===== config.mk =====
export PLATFORM = ihp-sg13g2
export DESIGN_NAME = me
export DESIGN_NICKNAME = d
export VERILOG_FILES = /design/src/rtl/me_pkg.sv /design/src/rtl/me_stb_edge.sv /design/src/rtl/me.sv
export SDC_FILE = /design/constraint.sdc
export NUM_CORES = 1
export LEC_CHECK = 0
export BUFFER_PORTS_ARGS = -buffer_cell sg13g2_buf_2
export CAP_MARGIN = 20
export CORE_AREA = 30 30 93 96
export DETAILED_ROUTE_END_ITERATION = 16
export DIE_AREA = 0 0 123 126
export SETUP_SLACK_MARGIN = 0.15
export SLEW_MARGIN = 20
export SYNTH_ARGS = -nofsm -noshare
export SYNTH_HDL_FRONTEND = slang
export SYNTH_SLANG_ARGS = --single-unit

===== constraint.sdc =====
create_clock -name CLK -period 0.96 [get_ports CLK]
set_input_delay 0.096 -clock CLK [delete_from_list [all_inputs] [get_ports CLK]]
set_output_delay 0.096 -clock CLK [all_outputs]
set_load 0.03 [all_outputs]

===== src/rtl/me_pkg.sv =====
// rtl/me_pkg.sv - Shared types and constants for the PIN-entry access controller.
package me_pkg;

    typedef enum logic [1:0] {
        IDLE     = 2'd0,
        CAPTURA  = 2'd1,
        ACEPTADO = 2'd2,
        DENEGADO = 2'd3
    } state_t;

    localparam logic [15:0] DEFAULT_PIN = 16'h6969;
    localparam int          NUM_DIGITS  = 4;
    localparam logic [1:0]  LAST_DIGIT  = 2'(NUM_DIGITS - 1);

    // Digit 0 is the most-significant nibble, i.e. the first one keyed in.
    function automatic logic [3:0] pin_nibble(input logic [15:0] pin, input logic [1:0] idx);
        case (idx)
            2'd0:    return pin[15:12];
            2'd1:    return pin[11:8];
            2'd2:    return pin[7:4];
            default: return pin[3:0];
        endcase
    endfunction

endpackage


===== src/rtl/me_stb_edge.sv =====
// rtl/me_stb_edge.sv - Rising-edge detector for the keypad digit strobe.
module me_stb_edge (
    input  logic clk,
    input  logic rst_n,
    input  logic stb,
    output logic stb_ev
);

    logic stb_q;

    always_ff @(posedge clk or negedge rst_n) begin
        if (!rst_n) begin
            stb_q <= 1'b0;
        end else begin
            stb_q <= stb;
        end
    end

    // A strobe held high over several cycles yields a single event.
    assign stb_ev = stb & ~stb_q;

endmodule


===== src/rtl/me.sv =====
// rtl/me.sv - PIN-entry access controller: four-digit capture and accept/deny verdict.
module me
    import me_pkg::*;
#(
    parameter logic [15:0] PIN = DEFAULT_PIN
) (
    input  logic       CLK,
    input  logic       RESET,
    input  logic       DIGITO_STB,
    input  logic       SOLICITUD_ACCESO,
    input  logic [3:0] DIGITO,
    output logic       ACCESO_ACEPTADO,
    output logic       ACCESO_DENEGADO
);

    state_t     state, state_n;
    logic [1:0] count, count_n;
    logic       mismatch, mismatch_n;
    logic       stb_ev;
    logic       miss_acc;

    me_stb_edge u_stb_edge (
        .clk    (CLK),
        .rst_n  (RESET),
        .stb    (DIGITO_STB),
        .stb_ev (stb_ev)
    );

    // Values 10..15 never equal a BCD nibble, so they fall out as mismatches.
    assign miss_acc = mismatch | (DIGITO != pin_nibble(PIN, count));

    always_ff @(posedge CLK or negedge RESET) begin
        if (!RESET) begin
            state    <= IDLE;
            count    <= 2'd0;
            mismatch <= 1'b0;
        end else begin
            state    <= state_n;
            count    <= count_n;
            mismatch <= mismatch_n;
        end
    end

    always_comb begin
        state_n    = state;
        count_n    = count;
        mismatch_n = mismatch;
        if (SOLICITUD_ACCESO) begin
            // A request restarts entry; a coincident strobe is already digit 1.
            state_n = CAPTURA;
            if (stb_ev) begin
                count_n    = 2'd1;
                mismatch_n = (DIGITO != PIN[15:12]);
            end else begin
                count_n    = 2'd0;
                mismatch_n = 1'b0;
            end
        end else if (state == CAPTURA && stb_ev) begin
            if (count == LAST_DIGIT) begin
                state_n    = miss_acc ? DENEGADO : ACEPTADO;
                count_n    = 2'd0;
                mismatch_n = 1'b0;
            end else begin
                count_n    = count + 2'd1;
                mismatch_n = miss_acc;
            end
        end
    end

    assign ACCESO_ACEPTADO = (state == ACEPTADO);
    assign ACCESO_DENEGADO = (state == DENEGADO);

endmodule


==> out/summary.md, run 1 <==
Via count of the first global-routing pass: 276. The setup path with the least slack is of type reg2reg. The final HPWL from detailed placement was 967 um; the final net count was 61. The tools report the I/O pin total as 10.

The final count of pins violating max slew came out at 0. The maximum level of the CTS H-tree was 1. Cell type with the largest total area after synthesis: dfrbpq_1. The die covers 15500 sq um. The count of hold buffers inserted by post-cts repair was 0; the horizontal die dimension was 123 um.

Nature of the critical path startpoint: a flop. In the routed layout, each cell is associated on average with a via count of 5.53. Setup repair after global routing could not meet its margin everywhere.

The post-route core utilization is 0.178. The area share of the largest cell type after synthesis was 0.506; the clock edge transition at the registers on the reported setup and hold paths was 0.04 ns. Length of routed wiring on Metal2: 553 um. TritonCTS built the clock tree. The sequential fraction of the synthesis area was 0.506. The mapped netlist covers 581 sq um. In this run, distinct cell masters in the synthesized netlist total 15. Routability-driven placement finished with a final weighted congestion of 0.492. The worst clock skew was 0.0000524 ns; the detailed-route via count was 282. The worst slew slack as a fraction of its limit is 0.950, and the total nets after synthesis is 44.

The tools report the max-fanout violation count as 0. By area the synthesized netlist is led by dfrbpq_1 51%, a21oi_1 9.4%, nor2b_1 7.8%. The tools report the maximum number of pins on one net before global-route repair as 8. Adding up every negative setup slack in the final design gives 0 ns.

For the wire length reported by the detailed router, the log shows 1170 um. Count of final hold-check violations: 0. The placement-stage cell area came out at 662 sq um. For the worst setup path, the data arrival time is 0.78 ns. For the number of tapcells, the log shows 0.

The tree is rooted in a buf_2. The maximum fanout encountered on the critical timing path was 5; the post-route cell area was 713 sq um. At the later pin of the worst-skew pair, clock insertion delay measures 0.14 ns. Synthesis inferred 6 register bits.

For the maximum number of buffers from clock root to sink, the log shows 2. The logs give 0 for the number of routed nets with antenna violations and 1 for the number of warnings reported in the yosys synthesis log. Global routing finished with a remaining overflow of 0.

The fraction of final layout cells with drive strength greater than 1 came out at 0.314. The initial core utilization came out at 0.145. The time the final worst path needs with I/O delays and setup works out to 0.749 ns.

The post-route fraction of the period consumed by the critical path was 0.780. The worst hold-check path type is in2reg. The flow ran to the end, and the final reports show no timing, DRC or antenna violations. After detailed routing, the average wire length per cell comes to 22.9 um.

The count of cells in the finished layout, fillers not included, comes to 51. For the number of antenna violations at the first check in global routing, the log shows 0. Wire length on Metal3: 580 um. In this run the static leakage power is 205 nW. At the worst endpoint, the required time is 0.99 ns. The tools report the count of inserted antenna diode cells as 0. The residual DRC count is 0.

The mean instance size in the synthesized netlist was 16.1 sq um. Across the run, the number of max-cap violations was 0. For this design, the sink count on the clock tree is 6. The global routing usage summed across all routing layers was 0.0124; the TritonCTS buffer count was 3.

The area growth from synthesis to layout is 22.8%. The filler cell count in the final layout is 304, and the highest attainable clock frequency is 1340 MHz. The total of buffers placed on input and output ports was 9; the standard cell core area was 4010 sq um. The tools report the amount of wire on Metal4 after detailed routing as 34 um.

For this design the ratio of total power to cell area is 809 nW/um^2. The worst setup path is captured at a flop. Including well taps, the total number of placed cells is 45. The number of rows created at floorplan was 17; the overall power of the completed layout was 577 uW. At the pin with the least slew margin, the transition time is 0.126 ns. The overall die height came out at 126 um.

The instance count of the mapped netlist is 36, and the count of endpoints failing setup in the final report is 0. In this run, the number of DRC markers left after iteration 0 of detailed routing was 9. For this run, the detailed router's first-pass iteration total came to 4.

The tools report the global-route wire length before repair as 1820 um. The worst-case IR drop observed on VDD is 3240 uV.
[cells by family after synthesis]
family,share of synthesized area
compound gates,0.166
xor+xnor,0.0250
buf+inv,0.0188
flops,0.506
simple gates,0.284
[cell type report]
class	count	area, sq um	area share
repair buffers	12	103	0.145
inverters	2	10.9	0.0153
clock buffers	3	27.2	0.0382
flip-flops and latches	6	296	0.415
multi-input cells	28	276	0.387
[timing repair]
action	in CTS	in global routing
setup buffers	0	3
gates resized for setup	0	1
endpoints found under the setup margin	0	4
[metrics by stage]
step	worst slack, ns	hold WS [ns]
2_1_floorplan	0.262	0.128
3_3_place_gp	0.231	0.202
3_5_place_dp	0.201	0.203
4_1_cts	0.183	0.0431
5_1_grt	0.146	0.0372
6_report	0.211	0.0499
[state kept, by name, indices dropped and copies added, names as in the netlist]
register / count
count: 2
mismatch: 1
u_stb_edge.stb_q: 1
state: 2
[final timing paths]
| kind | end | slack [ns] | from | depth (start not counted) |
|---|---|---|---|---|
| worst max-delay path | count[0] | 0.21 | state[0] | 5 |
| worst min-delay path | u_stb_edge.stb_q | 0.05 | DIGITO_STB | 1 |
| worst max register to register | count[0] | 0.21 | state[0] | 5 |
| worst min register to register | state[0] | 0.32 | state[0] | 2 |
| max in group asynchronous | state[1] | 0.76 | RESET | 1 |
| min in group asynchronous | state[0] | 0.18 | RESET | 1 |
[layout by cell type, fill, tap and decap left out, drive strengths merged]
master  Yosys  layout
nand4       1       1
nand2b      1       1
buf         0      15
dfrbpq      6       6
nand3b      2       2
xor2        1       1
a21oi       7       7
nor3        1       1
and2        1       1
nand3       1       1
nor2b       7       7
o21ai       3       3
inv         2       2
nor2        3       3
[critical path, cell delays in order, from the launching register on]
cell and delay, ns:
dfrbpq_2 0.19, nor2b_2 0.13, a21oi_2 0.10, buf_1 0.08
nor2b_1 0.06, o21ai_1 0.07
[power by group]
group          switching [mW]  internal [mW]
registers              0.0164          0.365
logic                  0.0358         0.0422
clock network          0.0557         0.0613
total                   0.108          0.469
[synth_stat cells (all sizes together)]
cell	n
and2	1
nor2	3
o21ai	3
nand4	1
a21oi	7
nor2b	7
inv	2
nand2b	1
nor3	1
xor2	1
nand3	1
dfrbpq	6
nand3b	2
[per-layer routing]
metal,GRT usage,part of all wire,vias to the layer above
Metal2,0.0266,0.47,111
Metal4,0,0.029,0
Metal3,0.0232,0.50,10
Metal1,-,-,161
Metal5,0,0,-
No activity file was read; power rests on OpenSTA's default activity.
==> run 2: changes to the inputs <==
Settings changed: ABC_AREA set to 1.
Clock period 0.96 ns to 0.8 ns, I/O delays scaled along.
==> run 2 against run 1 <==
  * Core utilization rose by 3.4 points
  * Sequential cell count did not move
  * Worst hold slack got worse by 0.020 ns
  * Sequential power rose by 31%
  * Via count rose by 23%
  * Clock skew barely moved
  * Count of clock-buffer cells in the layout rose by 1
  * Combinational power rose to 2.7 times the previous value
  * Register-to-register slack got worse by 0.18 ns
  * Largest cell class unchanged
==> out/summary.md, run 2 <==
The flow ran to the end, and the final reports show no timing, DRC or antenna violations. The maximum fanout encountered on the critical timing path is 5 (unchanged). The die outline area is 15500 sq um (unchanged), and the maximum level of the CTS H-tree is 1 (unchanged). The final HPWL from detailed placement was 1030 um (was 967 um); the number of warnings reported in the yosys synthesis log was 1 (unchanged). Worst clock skew: 0.000520 ns (was 0.0000524 ns). The time the final worst path needs with I/O delays and setup was 0.769 ns (was 0.749 ns); the max-fanout violation count was 0 (unchanged). The run gives 576 um (was 580 um) as the wire length on Metal3.

I/O pin total: 10 (unchanged). The tools report the arrival time at the worst endpoint as 0.80 ns (was 0.78 ns). The overall die height works out to 126 um (unchanged).

The run gives 3 (unchanged) as the TritonCTS buffer count. Leading cell types in the layout, fill and taps excluded: 11 x buf_2, 9 x nand2_1, 8 x buf_1 (was 12 x buf_2, 6 x a21oi_1, 5 x nor2b_1, 5 x dfrbpq_1). The instance count of the mapped netlist was 45 (was 36); the horizontal die dimension was 123 um (unchanged). The root buffer cell was buf_2 (unchanged).

Largest registers ranked by flip-flop count: count (2), state (2) (unchanged). Predominant post-synthesis flop cell: dfrbpq_1 (unchanged). The logs give 870 uW (was 577 uW) for the overall power of the completed layout and 6 (unchanged) for the number of sinks on the clock net.

The clock edge transition at the registers on the reported setup and hold paths is 0.04 ns (about the same). Nature of the critical path startpoint: a flop (unchanged). Setup repair after global routing could not meet its margin everywhere. TritonCTS built the clock tree.

Leading cell types by count after synthesis: 10 x nand2_1, 6 x dfrbpq_1, 6 x inv_1 (was 6 x a21oi_1, 6 x dfrbpq_1, 5 x nor2b_1). The count of endpoints failing setup in the final report was 0 (unchanged); the maximum number of buffers from clock root to sink was 2 (unchanged). Type of destination of the critical path: a flop (unchanged). The worst slew slack as a fraction of its limit is 0.947 (was 0.950), and the count of distinct cell types in the synthesized netlist is 15 (unchanged). The tools report the amount of wire on Metal4 after detailed routing as 26 um (was 34 um).

The reg2reg setup slack is 0.03 ns (was 0.21 ns). For the global-route wire length before repair, the log shows 2120 um (was 1820 um). Worst hold-check path type: in2reg (unchanged). The number of antenna violations at the first check in global routing was 0 (unchanged). The run gives 0.15 ns (was 0.14 ns) as the latest clock arrival within the worst-skew pair. The run gives 851 sq um (was 713 sq um) as the post-route cell area. The run gives 0 ns (unchanged) as the sum of negative setup slack.

Power per standard cell area: 1020 nW/um^2 (was 809 nW/um^2). The tools report the worst min-delay path startpoint as DIGITO_STB (unchanged). Capture instance of the worst register-to-register path: state[0] (was count[0]). The iteration-0 DRC count of the detailed router was 16 (was 9); the number of rows created at floorplan was 17 (unchanged). Reg-to-reg critical path startpoint: state[0] (unchanged). The buffers plus inverters on the worst setup path is 0 (was 1). For the highest attainable clock frequency, the log shows 1300 MHz (was 1340 MHz).

The cell type of the slowest stage on the worst timing path is dfrbpq_2 (unchanged). The logs give 67 (was 51) for the count of non-filler cells in the finished layout and 0 (unchanged) for the number of tapcells. The number of placed instances with taps included was 54 (was 45). The average wire length per cell after detail routing works out to 21.0 um (was 22.9 um). The iteration count of the initial detailed-routing pass came out at 4 (unchanged).

The logs give 5340 uV (was 3240 uV) for the worst vdd rail ir drop and 804 um (was 553 um) for the length of routed wiring on Metal2. Type of the worst setup path: reg2reg (unchanged). The via count of the first global-routing pass is 337 (was 276).

The capture endpoint of the worst hold path is u_stb_edge.stb_q (unchanged). The reported leakage power came out at 198 nW (was 205 nW). The signed area change from the synthesized netlist to the final layout came out at 39.2% (was 22.8%). The most common library cell in the layout ignoring fill and taps was buf_2 (unchanged). For the number of routed nets with antenna violations, the log shows 0 (unchanged). Smallest setup slack after layout: 0.0310 ns (was 0.211 ns). For the mapped cell area, the log shows 611 sq um (was 581 sq um).

Cell type with the largest total area after synthesis: dfrbpq_1 (unchanged). The slew at the pin closest to its max-slew limit is 0.134 ns (was 0.126 ns), and the initial core utilization is 0.152 (was 0.145). Critical path cell sequence: nand4_1 > nand2_2 > nand2b_2 > nand2b_1 > nand2_1 (was nor2b_2 > a21oi_2 > buf_1 > nor2b_1 > o21ai_1). For the placement-stage cell area, the log shows 697 sq um (was 662 sq um). The area share of the largest cell type after synthesis is 0.481 (was 0.506), and the instance count along the most critical hold path is 1 (unchanged). The wire length reported by the detailed router was 1410 um (was 1170 um); the length in cells of the worst reg-to-reg path was 5 (unchanged).

Most area-consuming cells after synthesis: dfrbpq_1 48%, nand2_1 12%, a21oi_1 7.4% (was dfrbpq_1 51%, a21oi_1 9.4%, nor2b_1 7.8%). The detailed-route via count is 346 (was 282), and the residual DRC count is 0 (unchanged). The post-synthesis sequential element count was 6 (unchanged); the total of buffers placed on input and output ports was 9 (unchanged). The sequential fraction of the synthesis area is 0.481 (was 0.506). The maximum number of pins on one net before global-route repair was 7 (was 8); the total grt overflow was 0 (unchanged).

Largest stage delay on the critical path: 0.20 ns (was 0.19 ns). Family of cells with the greatest summed delay on the critical path: simple AND/OR/NAND/NOR gates (was flip-flops). The final net count came out at 76 (was 61). Yosys instantiated no cell more often than nand2_1.

The tools report the filler cell count in the final layout as 303 (was 304). The tools report the final count of pins violating max slew as 0 (unchanged). The post-route fraction of the period consumed by the critical path was 0.961 (was 0.780); the worst-case setup slack after placement was 0.0312 ns (was 0.201 ns).

The via density per instance was 5.16 (was 5.53); the critical path required time was 0.83 ns (was 0.99 ns). The global routing usage summed across all routing layers was 0.0133 (was 0.0124); the count of inserted antenna diode cells was 0 (unchanged). The run gives 0 (unchanged) as the number of maximum-capacitance constraint violations. Count of final hold-check violations: 0 (unchanged).

The run gives 4010 sq um (unchanged) as the standard cell core area. The mean instance size in the synthesized netlist is 13.6 sq um (was 16.1 sq um). The logs give 0 (unchanged) for the count of hold buffers inserted by post-cts repair and 53 (was 44) for the total nets after synthesis. For the final weighted congestion in routability-driven placement, the log shows 0.475 (was 0.492). The fraction of final layout cells with drive strength greater than 1 is 0.373 (was 0.314).
[run 2: cell count changes after synthesis, moves of 2 or more]
cell	delta
inv_1	+4
nand3_1	+2
nor2b_1	-4
nand2_1	+10
nand3b_1	-2
nor2b_2	-2
[run 2: routing by layer]
layer   track usage  part of all wire
Metal5            0                 0
Metal4            0             0.018
Metal3       0.0236              0.41
Metal2       0.0305              0.57
[run 2: layout make-up]
cell class              instances  area (sq um)  share of cell area
clock buffers                   4          34.5              0.0405
inverters                       8          52.6              0.0618
multi-input cells              31           279               0.328
flip-flops and latches          6           299               0.352
repair buffers                 18           185               0.217
[run 2: kinds of logic (layout without fill, tap and decap cells)]
kind of cell           Yosys count  after routing  synth area share
AND/OR/NAND/NOR                 23             23             0.318
AO/OA/AOI/OAI                    8              8             0.119
buffers and inverters            8             30            0.0831
flip-flops                       6              6             0.481
[run 2: worst max-delay path by stage]
stage | start | endpoint | slack, ns | cells after the start
3_5_place_dp | state[0] | state[0] | 0.03 | 5
4_1_cts | state[1] | state[0] | 0.03 | 6
2_1_floorplan | state[0] | state[0] | 0.09 | 5
5_1_grt | u_stb_edge.stb_q | state[0] | -0.03 | 6
3_3_place_gp | state[0] | state[0] | 0.05 | 5
6_report | state[0] | state[0] | 0.03 | 5
[run 2: per-stage QoR]
stage | utilization | hold slack, ns
6_report | 0.212 | 0.0303
3_5_place_dp | 0.174 | 0.185
5_1_grt | 0.212 | 0.0165
3_3_place_gp | 0.174 | 0.188
4_1_cts | 0.193 | 0.0287
2_1_floorplan | - | 0.112
[run 2: worst register-to-register path, stage by stage, from the launching register on]
cell and delay (ns):
dfrbpq_2 0.20, nand4_1 0.16, nand2_2 0.09, nand2b_2 0.08
nand2b_1 0.09, nand2_1 0.03
[run 2: power breakdown]
group          internal, mW  total, mW  switching, mW
clock                0.0877      0.159         0.0716
combinational         0.112      0.208         0.0965
sequential            0.473      0.502         0.0294
[run 2: repair_timing]
item,CTS,global route
gates cloned,0,0
setup endpoints to repair,5,7
setup buffers,6,3
pin swaps,1,1
gates resized for setup,0,10
==> run 3: changes to the inputs <==
Settings changed: SETUP_SLACK_MARGIN 0.15 to 0.05.
==> run 3 against run 2 <==
  * The run now ends with setup timing unresolved
  * Worst hold slack better by 0.014 ns
  * Wire length fell by 2.0%
  * Core utilization shrank 1.5 points
  * Clock power is 14% lower
  * Global-route usage hardly changed
  * Count of clock-buffer cells in the layout decreased by 1
  * Worst setup slack worse by 0.037 ns
  * Sequential share of layout area rose by 2.3 points
  * Cell count shrank 4.5%
  * Via count up 3.5%
  * Highest routed layer unchanged
==> out/summary.md, run 3 (synthesized netlist as in run 2, its figures left out) <==
The run finished, with violations left. The final reports fail on setup timing. Largest registers ranked by flip-flop count: count (2), state (2) (unchanged). The number of rows created at floorplan came out at 17 (unchanged). The overall die height is 126 um (unchanged). The TritonCTS buffer count was 3 (unchanged). The fraction of final layout cells with drive strength greater than 1 came out at 0.313 (was 0.373). The nature of the critical path startpoint is a flop (unchanged). The global routing usage summed across all routing layers is 0.0135 (was 0.0133), and the iteration count of the initial detailed-routing pass is 4 (unchanged). Count of non-filler cells in the finished layout: 64 (was 67).

The run gives 32 (was 16) as the iteration-0 DRC count of the detailed router. Critical path cell sequence: inv_4 > nand4_1 > nand2_2 > nand2b_2 > nand2b_1 > nand2_1 (was nand4_1 > nand2_2 > nand2b_2 > nand2b_1 > nand2_1). For the smallest setup slack after layout, the log shows -0.00638 ns (was 0.0310 ns). For the residual DRC count, the log shows 0 (unchanged). The power per standard cell area works out to 1010 nW/um^2 (was 1020 nW/um^2). The tools report the I/O pin total as 10 (unchanged). The count of final hold-check violations was 0 (unchanged). The tools report the worst slew slack as a fraction of its limit as 0.927 (was 0.947). The tools report the root buffer cell as buf_2 (unchanged).

The maximum fanout encountered on the critical timing path is 5 (unchanged). The overall power of the completed layout is 795 uW (was 870 uW). The run gives 1 (unchanged) as the maximum level of the CTS H-tree. The initial core utilization came out at 0.152 (unchanged). The maximum number of pins on one net before global-route repair was 7 (unchanged); the slew at the pin closest to its max-slew limit was 0.182 ns (was 0.134 ns).

The average wire length per cell after detail routing was 21.5 um (was 21.0 um). The cell type of the slowest stage on the worst timing path was dfrbpq_2 (unchanged). The number of antenna violations at the first check in global routing is 0 (unchanged). Number of tapcells: 0 (unchanged). The filler cell count in the final layout is 290 (was 303).

The run gives 311 (was 337) as the via count of the first global-routing pass. The reg-to-reg critical path startpoint is state[1] (was state[0]). TritonCTS built the clock tree.

The launch point of the critical path is state[1] (was state[0]). The max-fanout violation count is 0 (unchanged), and the number of placed instances with taps included is 56 (was 54). The die outline area was 15500 sq um (unchanged). The area occupied by multi-input gates is 276 sq um (was 279 sq um), and the total of buffers placed on input and output ports is 9 (unchanged). The number of routed nets with antenna violations is 0 (unchanged), and the reported leakage power is 203 nW (was 198 nW). The arrival time at the worst endpoint is 0.83 ns (was 0.80 ns), and the highest attainable clock frequency is 1240 MHz (was 1300 MHz). The storage element area was 296 sq um (was 299 sq um); the final count of pins violating max slew was 0 (unchanged). The tools report the count of inserted antenna diode cells as 0 (unchanged). The run gives 2070 um (was 2120 um) as the global-route wire length before repair. Worst min-delay path startpoint: DIGITO_STB (unchanged). The clock edge transition at the registers on the reported setup and hold paths came out at 0.04 ns (about the same). The tools report the detailed-route via count as 358 (was 346). The time the final worst path needs with I/O delays and setup came out at 0.806 ns (was 0.769 ns). The type of the worst setup path was reg2reg (unchanged). Type of destination of the critical path: a flop (unchanged).

For the wire length reported by the detailed router, the log shows 1380 um (was 1410 um). Post-route core utilization: 0.197 (was 0.212). The logs give 0 (unchanged) for the number of maximum-capacitance constraint violations and 1 (was 0) for the count of endpoints failing setup in the final report. The run gives 0 (unchanged) as the total grt overflow.

Worst clock skew: 0.00257 ns (was 0.000520 ns). The number of sinks on the clock net was 6 (unchanged); the final HPWL from detailed placement was 1140 um (was 1030 um). The horizontal die dimension came out at 123 um (unchanged).

The logs give 0.478 (was 0.475) for the final weighted congestion in routability-driven placement and -0.00638 ns (was 0 ns) for the sum of negative setup slack. The post-route fraction of the period consumed by the critical path was 1.01 (was 0.961). The tools report the count of hold buffers inserted by post-cts repair as 0 (unchanged). Setup repair after global routing could not meet its margin everywhere.

Standard cell core area: 4010 sq um (unchanged). The critical path required time was 0.83 ns (about the same); the maximum number of buffers from clock root to sink was 2 (unchanged). The worst hold-check path type is in2reg (unchanged). For the final net count, the log shows 74 (was 76).

Leading cell types in the layout, fill and taps excluded: 12 x buf_2, 10 x nand2_1, 6 x inv_1, 6 x buf_1, 5 x dfrbpq_1 (was 11 x buf_2, 9 x nand2_1, 8 x buf_1). The worst vdd rail ir drop is 2750 uV (was 5340 uV), and the latest clock arrival within the worst-skew pair is 0.14 ns (was 0.15 ns). Via density per instance: 5.59 (was 5.16). The most common library cell in the layout ignoring fill and taps was buf_2 (unchanged). The signed area change from the synthesized netlist to the final layout is 29.1% (was 39.2%), and the largest stage delay on the critical path is 0.19 ns (was 0.20 ns).
[run 3: critical path, delay by kind of cell, from the launching register on]
family        cells  cell delay (ns)
flops             1             0.19
buf+inv           1             0.02
simple gates      5             0.47
[run 3: per-stage QoR]
step | cell area, sq um | setup slack [ns] | hold WS (ns)
2_1_floorplan | 611 | 0.0718 | 0.112
3_3_place_gp | 708 | 0.00580 | 0.189
3_5_place_dp | 708 | -0.0350 | 0.193
4_1_cts | 758 | 0.00465 | 0.0378
5_1_grt | 789 | -0.0693 | 0.0288
6_report | 789 | -0.00638 | 0.0443
[run 3: report_power, final]
part           switching (mW)  internal, mW  total (mW)
sequential             0.0240         0.469       0.493
combinational          0.0902        0.0753       0.166
clock                  0.0634        0.0735       0.137
total                   0.178         0.617       0.795
[run 3: metal layers]
layer | up-vias | track usage | share of wire | routed length (um)
Metal4 | 0 | 0 | 0.064 | 88
Metal5 | - | 0 | 0 | 0
Metal3 | 16 | 0.0230 | 0.43 | 594
Metal1 | 186 | - | - | -
Metal2 | 156 | 0.0320 | 0.50 | 696
[run 3: path summary, 6_finish.rpt]
path                            slack (ns)  depth (start not counted)                to
worst max-delay path                -0.006                          6          state[0]
worst min-delay path                  0.04                          1  u_stb_edge.stb_q
worst max register to register      -0.006                          6          state[0]
worst min register to register        0.29                          2          count[1]
max in group asynchronous             0.61                          1  u_stb_edge.stb_q
min in group asynchronous             0.17                          1          mismatch
[run 3: layout make-up]
type	count	area share
clock buffers	3	0.0345
inverters	8	0.0644
repair buffers	16	0.177
multi-input cells	31	0.349
flip-flops and latches	6	0.375
[run 3: repair_timing]
item | 4_1_cts | 5_1_grt
setup buffers | 3 | 2
gates resized for setup | 1 | 4
pin swaps | 2 | 2
endpoints found under the setup margin | 3 | 6
